===== src/rtl/reaction_judge_pkg.sv =====
// Shared definitions for the 2-player reaction game: state encoding, winner
// codes, the 1 Hz tick default and the delay clamp helper.
package reaction_judge_pkg;

   typedef enum logic [1:0] {
      ST_IDLE   = 2'd0,
      ST_WAIT   = 2'd1,
      ST_GO     = 2'd2,
      ST_RESULT = 2'd3
   } state_t;

   localparam logic [1:0] WIN_NONE = 2'b00;
   localparam logic [1:0] WIN_P1   = 2'b01;
   localparam logic [1:0] WIN_P2   = 2'b10;
   localparam logic [1:0] WIN_DRAW = 2'b11;

   // Terminal count of the 1 Hz tick divider at 50 MHz; also used by the ready generator.
   localparam int TICK_MAX_1HZ = 49_999_999;

   function automatic logic [2:0] clampNum(input logic [3:0] value, input logic [3:0] limit);
      logic [3:0] w_result;
      w_result = (value > limit) ? limit : value;
      return w_result[2:0];
   endfunction

endpackage


===== src/rtl/reaction_judge_btn_sync_edge.sv =====
// Two-flop synchronizer for an asynchronous button followed by a registered
// rising-edge detector; a held button yields exactly one pulse.
module btn_sync_edge (
   input  logic CLK,
   input  logic RST,
   input  logic i_pin,
   output logic o_press
);

   logic r_meta;
   logic r_sync;
   logic r_prev;
   logic r_press;

   // Pin to pulse takes three edges: meta, sync, then the registered edge pulse.
   always_ff @(posedge CLK) begin
      if (RST) begin
         r_meta  <= 1'b0;
         r_sync  <= 1'b0;
         r_prev  <= 1'b0;
         r_press <= 1'b0;
      end else begin
         r_meta  <= i_pin;
         r_sync  <= r_meta;
         r_prev  <= r_sync;
         r_press <= r_sync & ~r_prev;
      end
   end

   assign o_press = r_press;

endmodule


===== src/rtl/reaction_judge.sv =====
// Reaction judge: counts down a captured delay on a 1 Hz tick, raises go, then
// decides the first press (or false start / timeout) for a two-player round.
module reaction_judge
   import reaction_judge_pkg::*;
#(
   parameter int TICK_MAX  = TICK_MAX_1HZ,
   parameter int TIMEOUT_S = 5,
   parameter int NUM_MAX   = 6
) (
   input  logic       CLK,
   input  logic       RST,
   input  logic       IN_1P,
   input  logic       IN_2P,
   input  logic [3:0] num,
   input  logic       num_vld,
   output logic       go,
   output logic [1:0] winner,
   output logic       false_start,
   output logic       done,
   output logic [2:0] secs_left
);

   localparam int TICK_W = (TICK_MAX > 0) ? $clog2(TICK_MAX + 1) : 1;
   localparam int TO_W   = (TIMEOUT_S > 1) ? $clog2(TIMEOUT_S + 1) : 1;

   state_t            r_state;
   state_t            w_nextState;
   logic [TICK_W-1:0] r_tickCnt;
   logic [TO_W-1:0]   r_timeoutCnt;
   logic [TO_W-1:0]   w_nextTimeout;
   logic [2:0]        r_secsLeft;
   logic [2:0]        w_nextSecs;
   logic [2:0]        w_loadSecs;
   logic [1:0]        r_winner;
   logic [1:0]        w_nextWinner;
   logic              r_falseStart;
   logic              w_nextFalseStart;
   logic              w_press1;
   logic              w_press2;
   logic              w_tick;
   logic              w_stateChange;

   btn_sync_edge u_btn1 (
      .CLK     (CLK),
      .RST     (RST),
      .i_pin   (IN_1P),
      .o_press (w_press1)
   );

   btn_sync_edge u_btn2 (
      .CLK     (CLK),
      .RST     (RST),
      .i_pin   (IN_2P),
      .o_press (w_press2)
   );

   assign w_tick        = (r_tickCnt == TICK_W'(TICK_MAX));
   assign w_stateChange = (w_nextState != r_state);
   assign w_loadSecs    = clampNum(num, 4'(NUM_MAX));

   // Restarting the divider on every state entry makes the first interval a full second.
   always_ff @(posedge CLK) begin
      if (RST) begin
         r_tickCnt <= '0;
      end else if (w_stateChange || w_tick) begin
         r_tickCnt <= '0;
      end else begin
         r_tickCnt <= r_tickCnt + 1'b1;
      end
   end

   always_ff @(posedge CLK) begin
      if (RST) begin
         r_state      <= ST_IDLE;
         r_secsLeft   <= 3'd0;
         r_winner     <= WIN_NONE;
         r_falseStart <= 1'b0;
         r_timeoutCnt <= '0;
      end else begin
         r_state      <= w_nextState;
         r_secsLeft   <= w_nextSecs;
         r_winner     <= w_nextWinner;
         r_falseStart <= w_nextFalseStart;
         r_timeoutCnt <= w_nextTimeout;
      end
   end

   always_comb begin
      w_nextState      = r_state;
      w_nextSecs       = r_secsLeft;
      w_nextWinner     = r_winner;
      w_nextFalseStart = r_falseStart;
      w_nextTimeout    = r_timeoutCnt;
      case (r_state)
         ST_IDLE, ST_RESULT: begin
            if (num_vld) begin
               w_nextSecs       = w_loadSecs;
               w_nextWinner     = WIN_NONE;
               w_nextFalseStart = 1'b0;
               w_nextTimeout    = '0;
               w_nextState      = (w_loadSecs == 3'd0) ? ST_GO : ST_WAIT;
            end
         end
         ST_WAIT: begin
            // An early press hands the round to the opponent.
            if (w_press1 || w_press2) begin
               w_nextFalseStart = 1'b1;
               w_nextState      = ST_RESULT;
               if (w_press1 && w_press2) begin
                  w_nextWinner = WIN_DRAW;
               end else if (w_press1) begin
                  w_nextWinner = WIN_P2;
               end else begin
                  w_nextWinner = WIN_P1;
               end
            end else if (w_tick) begin
               w_nextSecs = r_secsLeft - 3'd1;
               if (r_secsLeft == 3'd1) begin
                  w_nextTimeout = '0;
                  w_nextState   = ST_GO;
               end
            end
         end
         ST_GO: begin
            if (w_press1 || w_press2) begin
               w_nextFalseStart = 1'b0;
               w_nextState      = ST_RESULT;
               if (w_press1 && w_press2) begin
                  w_nextWinner = WIN_DRAW;
               end else if (w_press1) begin
                  w_nextWinner = WIN_P1;
               end else begin
                  w_nextWinner = WIN_P2;
               end
            end else if (w_tick) begin
               if (r_timeoutCnt == TO_W'(TIMEOUT_S - 1)) begin
                  w_nextWinner = WIN_NONE;
                  w_nextState  = ST_RESULT;
               end else begin
                  w_nextTimeout = r_timeoutCnt + 1'b1;
               end
            end
         end
         default: begin
            w_nextState = ST_IDLE;
         end
      endcase
   end

   assign go          = (r_state == ST_GO);
   assign done        = (r_state == ST_RESULT);
   assign winner      = r_winner;
   assign false_start = r_falseStart;
   assign secs_left   = r_secsLeft;

endmodule


===== config.mk =====
export PLATFORM = ihp-sg13g2
export DESIGN_NAME = reaction_judge
export DESIGN_NICKNAME = d
export VERILOG_FILES = /design/src/rtl/reaction_judge_pkg.sv /design/src/rtl/reaction_judge_btn_sync_edge.sv /design/src/rtl/reaction_judge.sv
export SDC_FILE = /design/constraint.sdc
export NUM_CORES = 1
export LEC_CHECK = 0
export ABC_AREA = 0
export BUFFER_PORTS_ARGS = -buffer_cell sg13g2_buf_2
export CORE_AREA = 18 18 118 121
export CTS_CLUSTER_DIAMETER = 100
export DETAILED_ROUTE_END_ITERATION = 16
export DIE_AREA = 0 0 136 139
export PLACE_DENSITY = 0.6
export RECOVER_POWER = 100
export SETUP_SLACK_MARGIN = 0.5
export SYNTH_ARGS = -nofsm -noshare
export SYNTH_HDL_FRONTEND = slang
export SYNTH_HIERARCHICAL = 1
export SYNTH_SLANG_ARGS = --single-unit

===== constraint.sdc =====
create_clock -name CLK -period 1.55 [get_ports CLK]
set_input_delay 0.31 -clock CLK [delete_from_list [all_inputs] [get_ports CLK]]
set_output_delay 0.31 -clock CLK [all_outputs]
set_load 0.05 [all_outputs]

# After elaboration in Yosys (flattened, before gate mapping)
# Cells that the tools add are included.
# op_classes
n_addsub	3
n_lt_le_gt_ge	1
eq_ne	18
mux	36
bitwise_logic	4
reduce_logical	12
# op_table
operator	count
2-bit 2-to-1 mux	17
3-bit 2-to-1 mux	11
26-bit by 1-bit adder with 26-bit output (second input constant)	1
26-bit == test (second input constant)	1
2-bit inequality test (second input constant)	7
2-bit case mux with 3 select lines	2
3-bit case mux with 3 select lines	1
4-bit AND reduction	2
7-bit AND reduction	1
3-bit by 1-bit inequality test with 1-bit output (second input constant)	2
3-bit case mux with 2 select lines	1
2-bit == test (second input constant)	2
4-bit by 3-bit > comparator with 1-bit output (second input constant)	1
2-bit by 1-bit inequality test with 1-bit output (second input constant)	2
2-bit OR reduction	2
3-bit by 1-bit adder with 3-bit output (second input constant)	1
3-bit by 1-bit == test with 1-bit output (second input constant)	1
3-bit == test (second input constant)	1
3-bit logical NOT	1
1-bit 2-to-1 mux	3
1-bit case mux with 3 select lines	1
3-bit AND reduction	1
3-bit by 1-bit subtractor with 3-bit output (second input constant)	1
1-bit AND	2
other kinds (7)	9
# totals
reg_bits	45
out_inout_bits	8
word_cells	88

# Longest topological paths before layout
# Gate-level depths: netlist (run 1).
# depth
ltp_word	9
ltp_mapped	9
mapped_depth_nobuf	6

# Modules after synthesis
# The synthesis (run 1) kept the hierarchy.
# by_module_without_submodules
module	instances	cells_per_inst	area_per_inst_um2	seq_area_each_um2
reaction_judge	1	246	3859.2	1812.6
btn_sync_edge	2	9	243.1	196.0

# Least setup slack after synthesis (run 1)
# No wires, ideal clock.
# synth_timing
path_kind	register to register
startpoint	reg r_state[1]
endpoint	reg r_tickCnt[22]
setup_ps	121
t_arrival_ps	1305
path_slack_ps	124
path_stages_with_launch	10
path_buffers	3
period_less_slack_ps	1426
path_cell_list	dfrbpq_1 -> buf_1 -> nand2b_1 -> inv_1 -> nor2_1 -> mux2_1 -> or3_1 -> buf_1 -> buf_2 -> nor2_1
# synth_between
elab_cells_between_ends	16
classes_between	4 x eq/ne; 8 x mux; 4 x reduce/logical
# synth_lines
item	line	source
from (decl)	reaction_judge.sv:26	state_t r_state;
from (signal assigned)	reaction_judge.sv:80	r_state <= w_nextState;
2-bit == test	n/a	
via go	reaction_judge.sv:16	output logic go,
2-bit case mux with 3 select lines	reaction_judge.sv:94	case (r_state)
2-bit inequality test	reaction_judge.sv:58	assign w_stateChange = (w_nextState != r_state);
1-bit logical OR	reaction_judge.sv:65	end else if (w_stateChange || w_tick) begin
2-bit OR reduction (no line)	n/a	
to (signal assigned)	reaction_judge.sv:68	r_tickCnt <= r_tickCnt + 1'b1;
to (decl)	reaction_judge.sv:28	logic [TICK_W-1:0] r_tickCnt;
# The timed path passes the listed nets, and every way through them passes these cells.
# A chain may end at the register's enable or synchronous reset.

# Final worst setup path (run 1)
# layout_timing
startpoint	reg r_tickCnt[7]
endpoint	reg r_tickCnt[23]
# layout_between
elab_chain_len	7
elab_cells_between_ends	10
classes_between	1 x add/sub; 2 x eq/ne; 5 x mux; 2 x reduce/logical
# layout_lines
item	line	source
26-bit == test	reaction_judge.sv:57	assign w_tick = (r_tickCnt == TICK_W'(TICK_MAX));
2-bit 2-to-1 mux (on tied branches)	reaction_judge.sv:135, reaction_judge.sv:116	
2-bit 2-to-1 mux (on tied branches)	reaction_judge.sv:125, reaction_judge.sv:106	
2-bit case mux with 3 select lines	reaction_judge.sv:94	
2-bit inequality test	reaction_judge.sv:58	
1-bit logical OR	reaction_judge.sv:65	
2-bit OR reduction (no line)	n/a	
# Several ways; a longest one is shown, not always the timed one.

==> summary.md, run 1 <==
| Metric | Value |
|---|---|
| Total wire length | `7140 um` |
| Crit path kind | `register to register` |
| Clock Sinks | `45` |
| Leak pwr | `0.311 uW` |
| Die X | `136 um` |
| IR drop worst, VDD | `4130 uV` |
| Critical path arrival | `1.48 ns` |
| Final setup viols | `0` |
| Die height | `139 um` |
| Final Non-Filler Cells | `375` |
| Clock root buffer | `buf_4` |
| Pins over their fanout limit | `0` |
| Synth top cells by count | `dfrbpq_1, nor2_1, nand2_1, o21ai_1, xor2_1` |
| Flop-to-flop setup slack | `0.19 ns` |
| Largest net degree at the start of global routing | `9` |
| CTS tree | `built` |
| Area growth syn-to-layout | `24.8%` |
| Worst Clk Skew | `0.00889 ns` |
| Tmin final | `1.36 ns` |
| Setup crit end | `r_tickCnt[23]` |
| # fillers | `609` |
| Reg-to-Reg End | `r_tickCnt[23]` |
| Final Hold Viols | `0` |
| Synth Register Bits | `45` |
| PnR worst setup slack | `0.188 ns` |
| Mapped Area | `4350 um2` |
| Clock transition at the registers of the reported paths | `0.05 ns` |
| Register area | `2230 um2` |
| Top layer in use | `Metal4` |
| Layout cell share with drive strength beyond 1 | `0.168` |
| Ranking of synthesized cells by area | `dfrbpq_1, nor2_1, xor2_1, o21ai_1, xnor2_1` |
| Most numerous cell in the Yosys netlist | `dfrbpq_1` |
| Run status | `complete, no violations` |
| Initial DRC Count | `95` |
| Primary FF master, synth | `dfrbpq_1` |
| Worst slew pin tran | `0.299 ns` |
| Worst Path Required | `1.66 ns` |
| CP endpoint kind | `register` |
| Crit path from | `r_tickCnt[7]` |
| Syn_area_per_cell | `16.5 um2` |
| Dominant cell type by area after synthesis | `dfrbpq_1` |
| Row cnt | `27` |
| Reg-to-Reg Start | `r_tickCnt[7]` |
| Final Wtd Congestion | `0.462` |
| Overall Global Routing Usage | `0.0538` |
| Yosys cell types | `31` |
| Total area of multi-input combinational cells | `2030 um2` |
| Post-synthesis sequential area ratio | `0.507` |
| Hpwl dp | `4960 um` |
| Max-cap viol count | `0` |
| Wirelength per Cell | `19.0 um` |
| Nets | `380` |
| RSZ-0062 raised after global routing | `yes` |
| Reg2Reg Depth | `8` |
| ANT cells | `0` |
| Routed wl Metal4 | `120 um` |
| Setup WS pre-CTS | `0.128 ns` |
| Initial antenna violation count | `0` |
| CP Launch Type | `register` |
| Core ar. | `10,100 um2` |
| Metal3 WL | `3040 um` |
| Max Freq | `734 MHz` |
| Number of global-route vias before repair | `1,979` |
| Worst skew pair latency | `0.23 ns` |
| Power Dens Cells | `446 nW/um2` |
| ANT nets after route | `0` |
| Crit share post-route | `0.879` |
| Detailed-route via count | `1,996` |
| Yosys warning count | `5` |
| Initial core utilization | `0.429` |
| First-pass GRT wire length | `11,500 um` |
| Port-buffer cells | `16` |
| IO Pins | `17` |
| CTS Buf Count | `9` |
| Worst hold path type | `register to register` |
| Worst Path Max Fanout | `6` |
| N_taps | `0` |
| Synth top area share | `0.507` |
| Via density | `5.32` |
| DIE AREA | `18,900 um2` |
| Rel. slew slack | `0.881` |
| Drt drc | `0` |
| Placed cells | `329` |
| Setup TNS | `0 ns` |
| Fin. max-slew vios | `0` |
| Detailed Routing Iterations Pass 1 | `4` |
| DRT Metal2 WL | `3980 um` |
| Clock tree buffer depth | `2` |
| GRT Residual Overflow | `0` |
| Htree depth | `3` |
| Gate Count Post-Synth | `264` |
-- how the worst min path moves through the flow --
stage | slack, ns | end | from | cells after the start
after floorplan | 0.21 | u_btn1/o_press | u_btn1/r_prev | 1
after global placement | 0.22 | u_btn2/o_press | u_btn2/r_prev | 1
after detailed placement | 0.22 | u_btn1/o_press | u_btn1/r_prev | 1
after CTS | 0.22 | u_btn1/r_meta | IN_1P | 2
after global routing | 0.21 | u_btn1/r_meta | IN_1P | 2
final | 0.22 | u_btn2/o_press | u_btn2/r_prev | 1
-- where the power goes --
group / switching [uW] / internal (uW)
combinational: 166 / 114
sequential: 16.5 / 1610
clock: 274 / 241
total: 456 / 1960
-- timing repair --
action                                  CTS  global route
gates resized for setup                  36            34
gates cloned                              0             0
hold buffers                              0             0
pin swaps                                20            24
endpoints found under the setup margin   36            39
setup buffers                            21            10
-- cells in the final DEF (no fill, tap or decap), types with 3 or more instances in the layout --
cell | synthesis | layout
a21oi_1 | 11 | 11
a221oi_1 | 5 | 5
and3_1 | 4 | 4
buf_1 | 7 | 53
buf_2 | 3 | 10
buf_4 | 0 | 9
buf_8 | 1 | 4
dfrbpq_1 | 45 | 33
dfrbpq_2 | 0 | 12
inv_1 | 13 | 15
mux2_1 | 3 | 3
nand2_1 | 19 | 15
nand2_2 | 0 | 4
nand2b_1 | 6 | 6
nand3_1 | 13 | 13
nand4_1 | 6 | 6
nor2_1 | 37 | 23
nor2_2 | 1 | 15
nor2b_1 | 11 | 12
nor3_1 | 9 | 9
nor4_2 | 2 | 4
o21ai_1 | 19 | 19
tiehi | 3 | 45
xnor2_1 | 10 | 10
xor2_1 | 16 | 16
-- registers in the layout, summed over array words and instances (netlist names) --
name            flops
u_btn2/o_press      1
r_timeoutCnt        3
r_state             2
winner              2
false_start         1
u_btn1/r_meta       1
u_btn1/r_prev       1
secs_left           3
u_btn1/o_press      1
u_btn1/r_sync       1
u_btn2/r_sync       1
r_tickCnt          26
u_btn2/r_meta       1
u_btn2/r_prev       1
-- through the flow --
| stage | total power [uW] | util | area [um2] | hold slack (ns) |
|---|---|---|---|---|
| after floorplan | 1830 | - | 4730 | 0.214 |
| after global placement | 1880 | 0.479 | 4860 | 0.218 |
| after detailed placement | 1880 | 0.479 | 4860 | 0.219 |
| after CTS | 2450 | 0.531 | 5380 | 0.217 |
| after global routing | 2520 | 0.535 | 5430 | 0.206 |
| final | 2420 | 0.535 | 5430 | 0.222 |
-- kinds of logic after synthesis --
logic type             after synthesis  synth area share
AO/OA/AOI/OAI                       39            0.0902
XOR/XNOR                            26            0.0868
buffers and inverters               24            0.0397
flip-flops                          45             0.507
multiplexers                         3            0.0125
other                                3           0.00501
AND/OR/NAND/NOR                    124             0.258
-- critical path, cell delays in order (launching register included) --
cell and delay [ns]:
dfrbpq_1 0.24, and4_1 0.19, nand4_1 0.13, buf_2 0.12
nor4_2 0.10, buf_1 0.16, nand4_1 0.13, xor2_1 0.13
nor2_2 0.05
-- layer usage --
metal / vias up / global-route usage
Metal1: 1107 / -
Metal4: 0 / 0
Metal5: - / 0
Metal2: 852 / 0.136
Metal3: 37 / 0.0843
-- layout make-up --
cell class                      instances  share of cell area
Tie cell                               45              0.0602
Clock inverter                          3             0.00301
Clock buffer                           12              0.0281
Inverter                               13              0.0140
Sequential cell                        45               0.410
Multi-Input combinational cell        192               0.375
Timing Repair Buffer                   65               0.109
(Power assumes the default switching activity.)
==> run 2: changes to the inputs <==
Settings changed: CELL_PAD_IN_SITES_DETAIL_PLACEMENT from default to 0, CELL_PAD_IN_SITES_GLOBAL_PLACEMENT from default to 1, PLACE_DENSITY 0.6 to 0.72.
==> summary.md, run 2 (same netlist as run 1, synthesis figures left out) <==
| Metric | Value |
|---|---|
| Run status | `complete, no violations` |
| Htree depth | `3 (unchanged)` |
| Number of global-route vias before repair | `2,163 (+9.3%)` |
| # fillers | `601 (-1.3%)` |
| Critical Path Max Stage Delay | `0.24 ns (about the same)` |
| Tmin final | `1.37 ns (+0.00809 ns)` |
| Port-buffer cells | `16 (unchanged)` |
| Drt drc | `0 (unchanged)` |
| Fin. max-slew vios | `0 (unchanged)` |
| Worst slew pin tran | `0.295 ns (-0.00351 ns)` |
| DIE AREA | `18,900 um2 (unchanged)` |
| Worst Clk Skew | `0.0115 ns (+0.00260 ns)` |
| ANT cells | `0 (unchanged)` |
| Via density | `5.36 (+0.73%)` |
| Clock Sinks | `45 (unchanged)` |
| Total area of multi-input combinational cells | `2060 um2 (+1.2%)` |
| CTS tree | `built` |
| Worst Path Required | `1.67 ns (about the same)` |
| Clock root buffer | `buf_4` |
| Most common cell after layout, fill and taps aside | `buf_1` |
| Leak pwr | `0.301 uW (-3.1%)` |
| Core ar. | `10,100 um2 (unchanged)` |
| Reg2Reg Depth | `9 (+1)` |
| Reg-to-Reg End | `r_tickCnt[20]` |
| Wirelength per Cell | `18.8 um (-1.2%)` |
| Power Dens Cells | `434 nW/um2 (-2.7%)` |
| Clock tree buffer depth | `2 (unchanged)` |
| Nets | `397 (+4.5%)` |
| Placed cells | `329 (unchanged)` |
| First-pass GRT wire length | `12,200 um (+6.2%)` |
| Final Wtd Congestion | `0.468 (+1.2%)` |
| Hpwl dp | `4990 um (+0.69%)` |
| Clock transition at the registers of the reported paths | `0.05 ns (about the same)` |
| Detailed-route via count | `2,107 (+5.6%)` |
| Initial core utilization | `0.429 (unchanged)` |
| Crit share post-route | `0.884 (+0.00522)` |
| Overall Global Routing Usage | `0.0568 (+0.00302)` |
| Most frequent cells in the layout | `buf_1, tiehi, dfrbpq_1` |
| Final setup viols | `0 (unchanged)` |
| CP endpoint kind | `register` |
| Die height | `139 um (unchanged)` |
| Crit path kind | `register to register` |
| N_taps | `0 (unchanged)` |
| Total wire length | `7390 um (+3.5%)` |
| Largest net degree at the start of global routing | `9 (unchanged)` |
| Final Non-Filler Cells | `393 (+4.8%)` |
| Top reg by flops | `r_tickCnt` |
| Hold path cells | `1 (unchanged)` |
| Worst Path Max Fanout | `5 (-1)` |
| Fin util | `0.555 (+0.0202)` |
| Max-cap viol count | `0 (unchanged)` |
| IO Pins | `17 (unchanged)` |
| Detailed Routing Iterations Pass 1 | `4 (unchanged)` |
| Worst Hold End | `u_btn2/o_press` |
| Worst skew pair latency | `0.24 ns (about the same)` |
| Flop-to-flop setup slack | `0.18 ns (about the same)` |
| Layout cell share with drive strength beyond 1 | `0.191 (+0.0228)` |
| Reg-to-Reg Start | `r_tickCnt[3]` |
| Worst path cell trace | `and4_1 > nand4_1 > buf_4 > nor4_1 > buf_1 > buf_1 > buf_1 > xnor2_1 > nor2_2` |
| Critical-path top delay cell | `and4_1` |
| Setup TNS | `0 ns (unchanged)` |
| HP Start | `u_btn2/r_prev` |
| RSZ-0062 raised after global routing | `yes` |
| Critical path arrival | `1.49 ns (about the same)` |
| Register area | `2230 um2 (+0.16%)` |
| CTS Buf Count | `9 (unchanged)` |
| Max FFs per register | `26 (unchanged)` |
| DP Area | `4860 um2 (unchanged)` |
| Final Hold Viols | `0 (unchanged)` |
| Worst hold slack | `0.227 ns (+0.00554 ns)` |
| CTS Hold Bufs | `0 (unchanged)` |
| IR drop worst, VDD | `4810 uV (+16%)` |
| Initial antenna violation count | `0 (unchanged)` |
| Pins over their fanout limit | `0 (unchanged)` |
| Row cnt | `27 (unchanged)` |
| ANT nets after route | `0 (unchanged)` |
| CP Launch Type | `register` |
| Die X | `136 um (unchanged)` |
| Design Area, Final | `5630 um2 (+3.8%)` |
| Max Freq | `730 MHz (-0.59%)` |
| Most used cell along the critical path | `buf_1` |
| Rel. slew slack | `0.882 (+0.00140)` |
| Worst hold path type | `register to register` |
| GRT Residual Overflow | `0 (unchanged)` |
| Area growth syn-to-layout | `29.6%` |
| Initial DRC Count | `103 (+8.4%)` |
## run 2: changes by cell type in the layout (fill, tap and decap cells not counted), sizes merged
cell,change
buf,+18
## run 2: how the worst max path moves through the flow
stage                   from               to  slack [ns]  cells past startpoint
6_report        r_tickCnt[3]    r_tickCnt[20]        0.18                      9
5_1_grt         r_tickCnt[3]    r_tickCnt[20]        0.07                      9
4_1_cts        r_tickCnt[21]  r_timeoutCnt[1]        0.26                      9
3_5_place_dp   r_tickCnt[20]    r_tickCnt[21]        0.14                      6
3_3_place_gp   r_tickCnt[13]    r_tickCnt[20]        0.17                      6
2_1_floorplan   r_tickCnt[3]    r_tickCnt[19]        0.21                      7
## run 2: final cells by class
class / count / share of cell area
clock inverter: 3 / 0.00290
multi-input combinational: 192 / 0.365
tie: 45 / 0.0580
sequential: 45 / 0.396
clock buffer: 13 / 0.0284
timing repair buffer: 82 / 0.136
inverter: 13 / 0.0129
## run 2: power by group
group          internal [uW]  total, uW  switching (uW)
logic                    128        301             173
clock network            248        516             267
registers               1610       1630            16.9
## run 2: worst max-delay path, delay by kind of cell (launching register included)
family	cells	cell delay (ns)
buffers and inverters	4	0.45
DFF	1	0.20
and+or+nand+nor	4	0.52
xor gates and xnor gates	1	0.09
## run 2: per-stage QoR
| step | setup WS [ns] | total power, uW |
|---|---|---|
| 6_report | 0.180 | 2440 |
| 5_1_grt | 0.0690 | 2550 |
| 4_1_cts | 0.258 | 2470 |
| 3_5_place_dp | 0.141 | 1880 |
| 3_3_place_gp | 0.174 | 1880 |
| 2_1_floorplan | 0.211 | 1830 |
## run 2: timing repair
item / CTS / global route
pin swaps: 40 / 23
gates cloned: 0 / 0
endpoints found under the setup margin: 36 / 39
setup buffers: 42 / 6
resized for setup: 53 / 30
## run 2: routing by layer
metal,vias up,wire (um),part of all wire,track usage
Metal5,-,0,0,0
Metal4,0,203,0.027,0.00314
Metal3,29,3050,0.41,0.0891
Metal2,938,4130,0.56,0.140
Metal1,1140,-,-,-
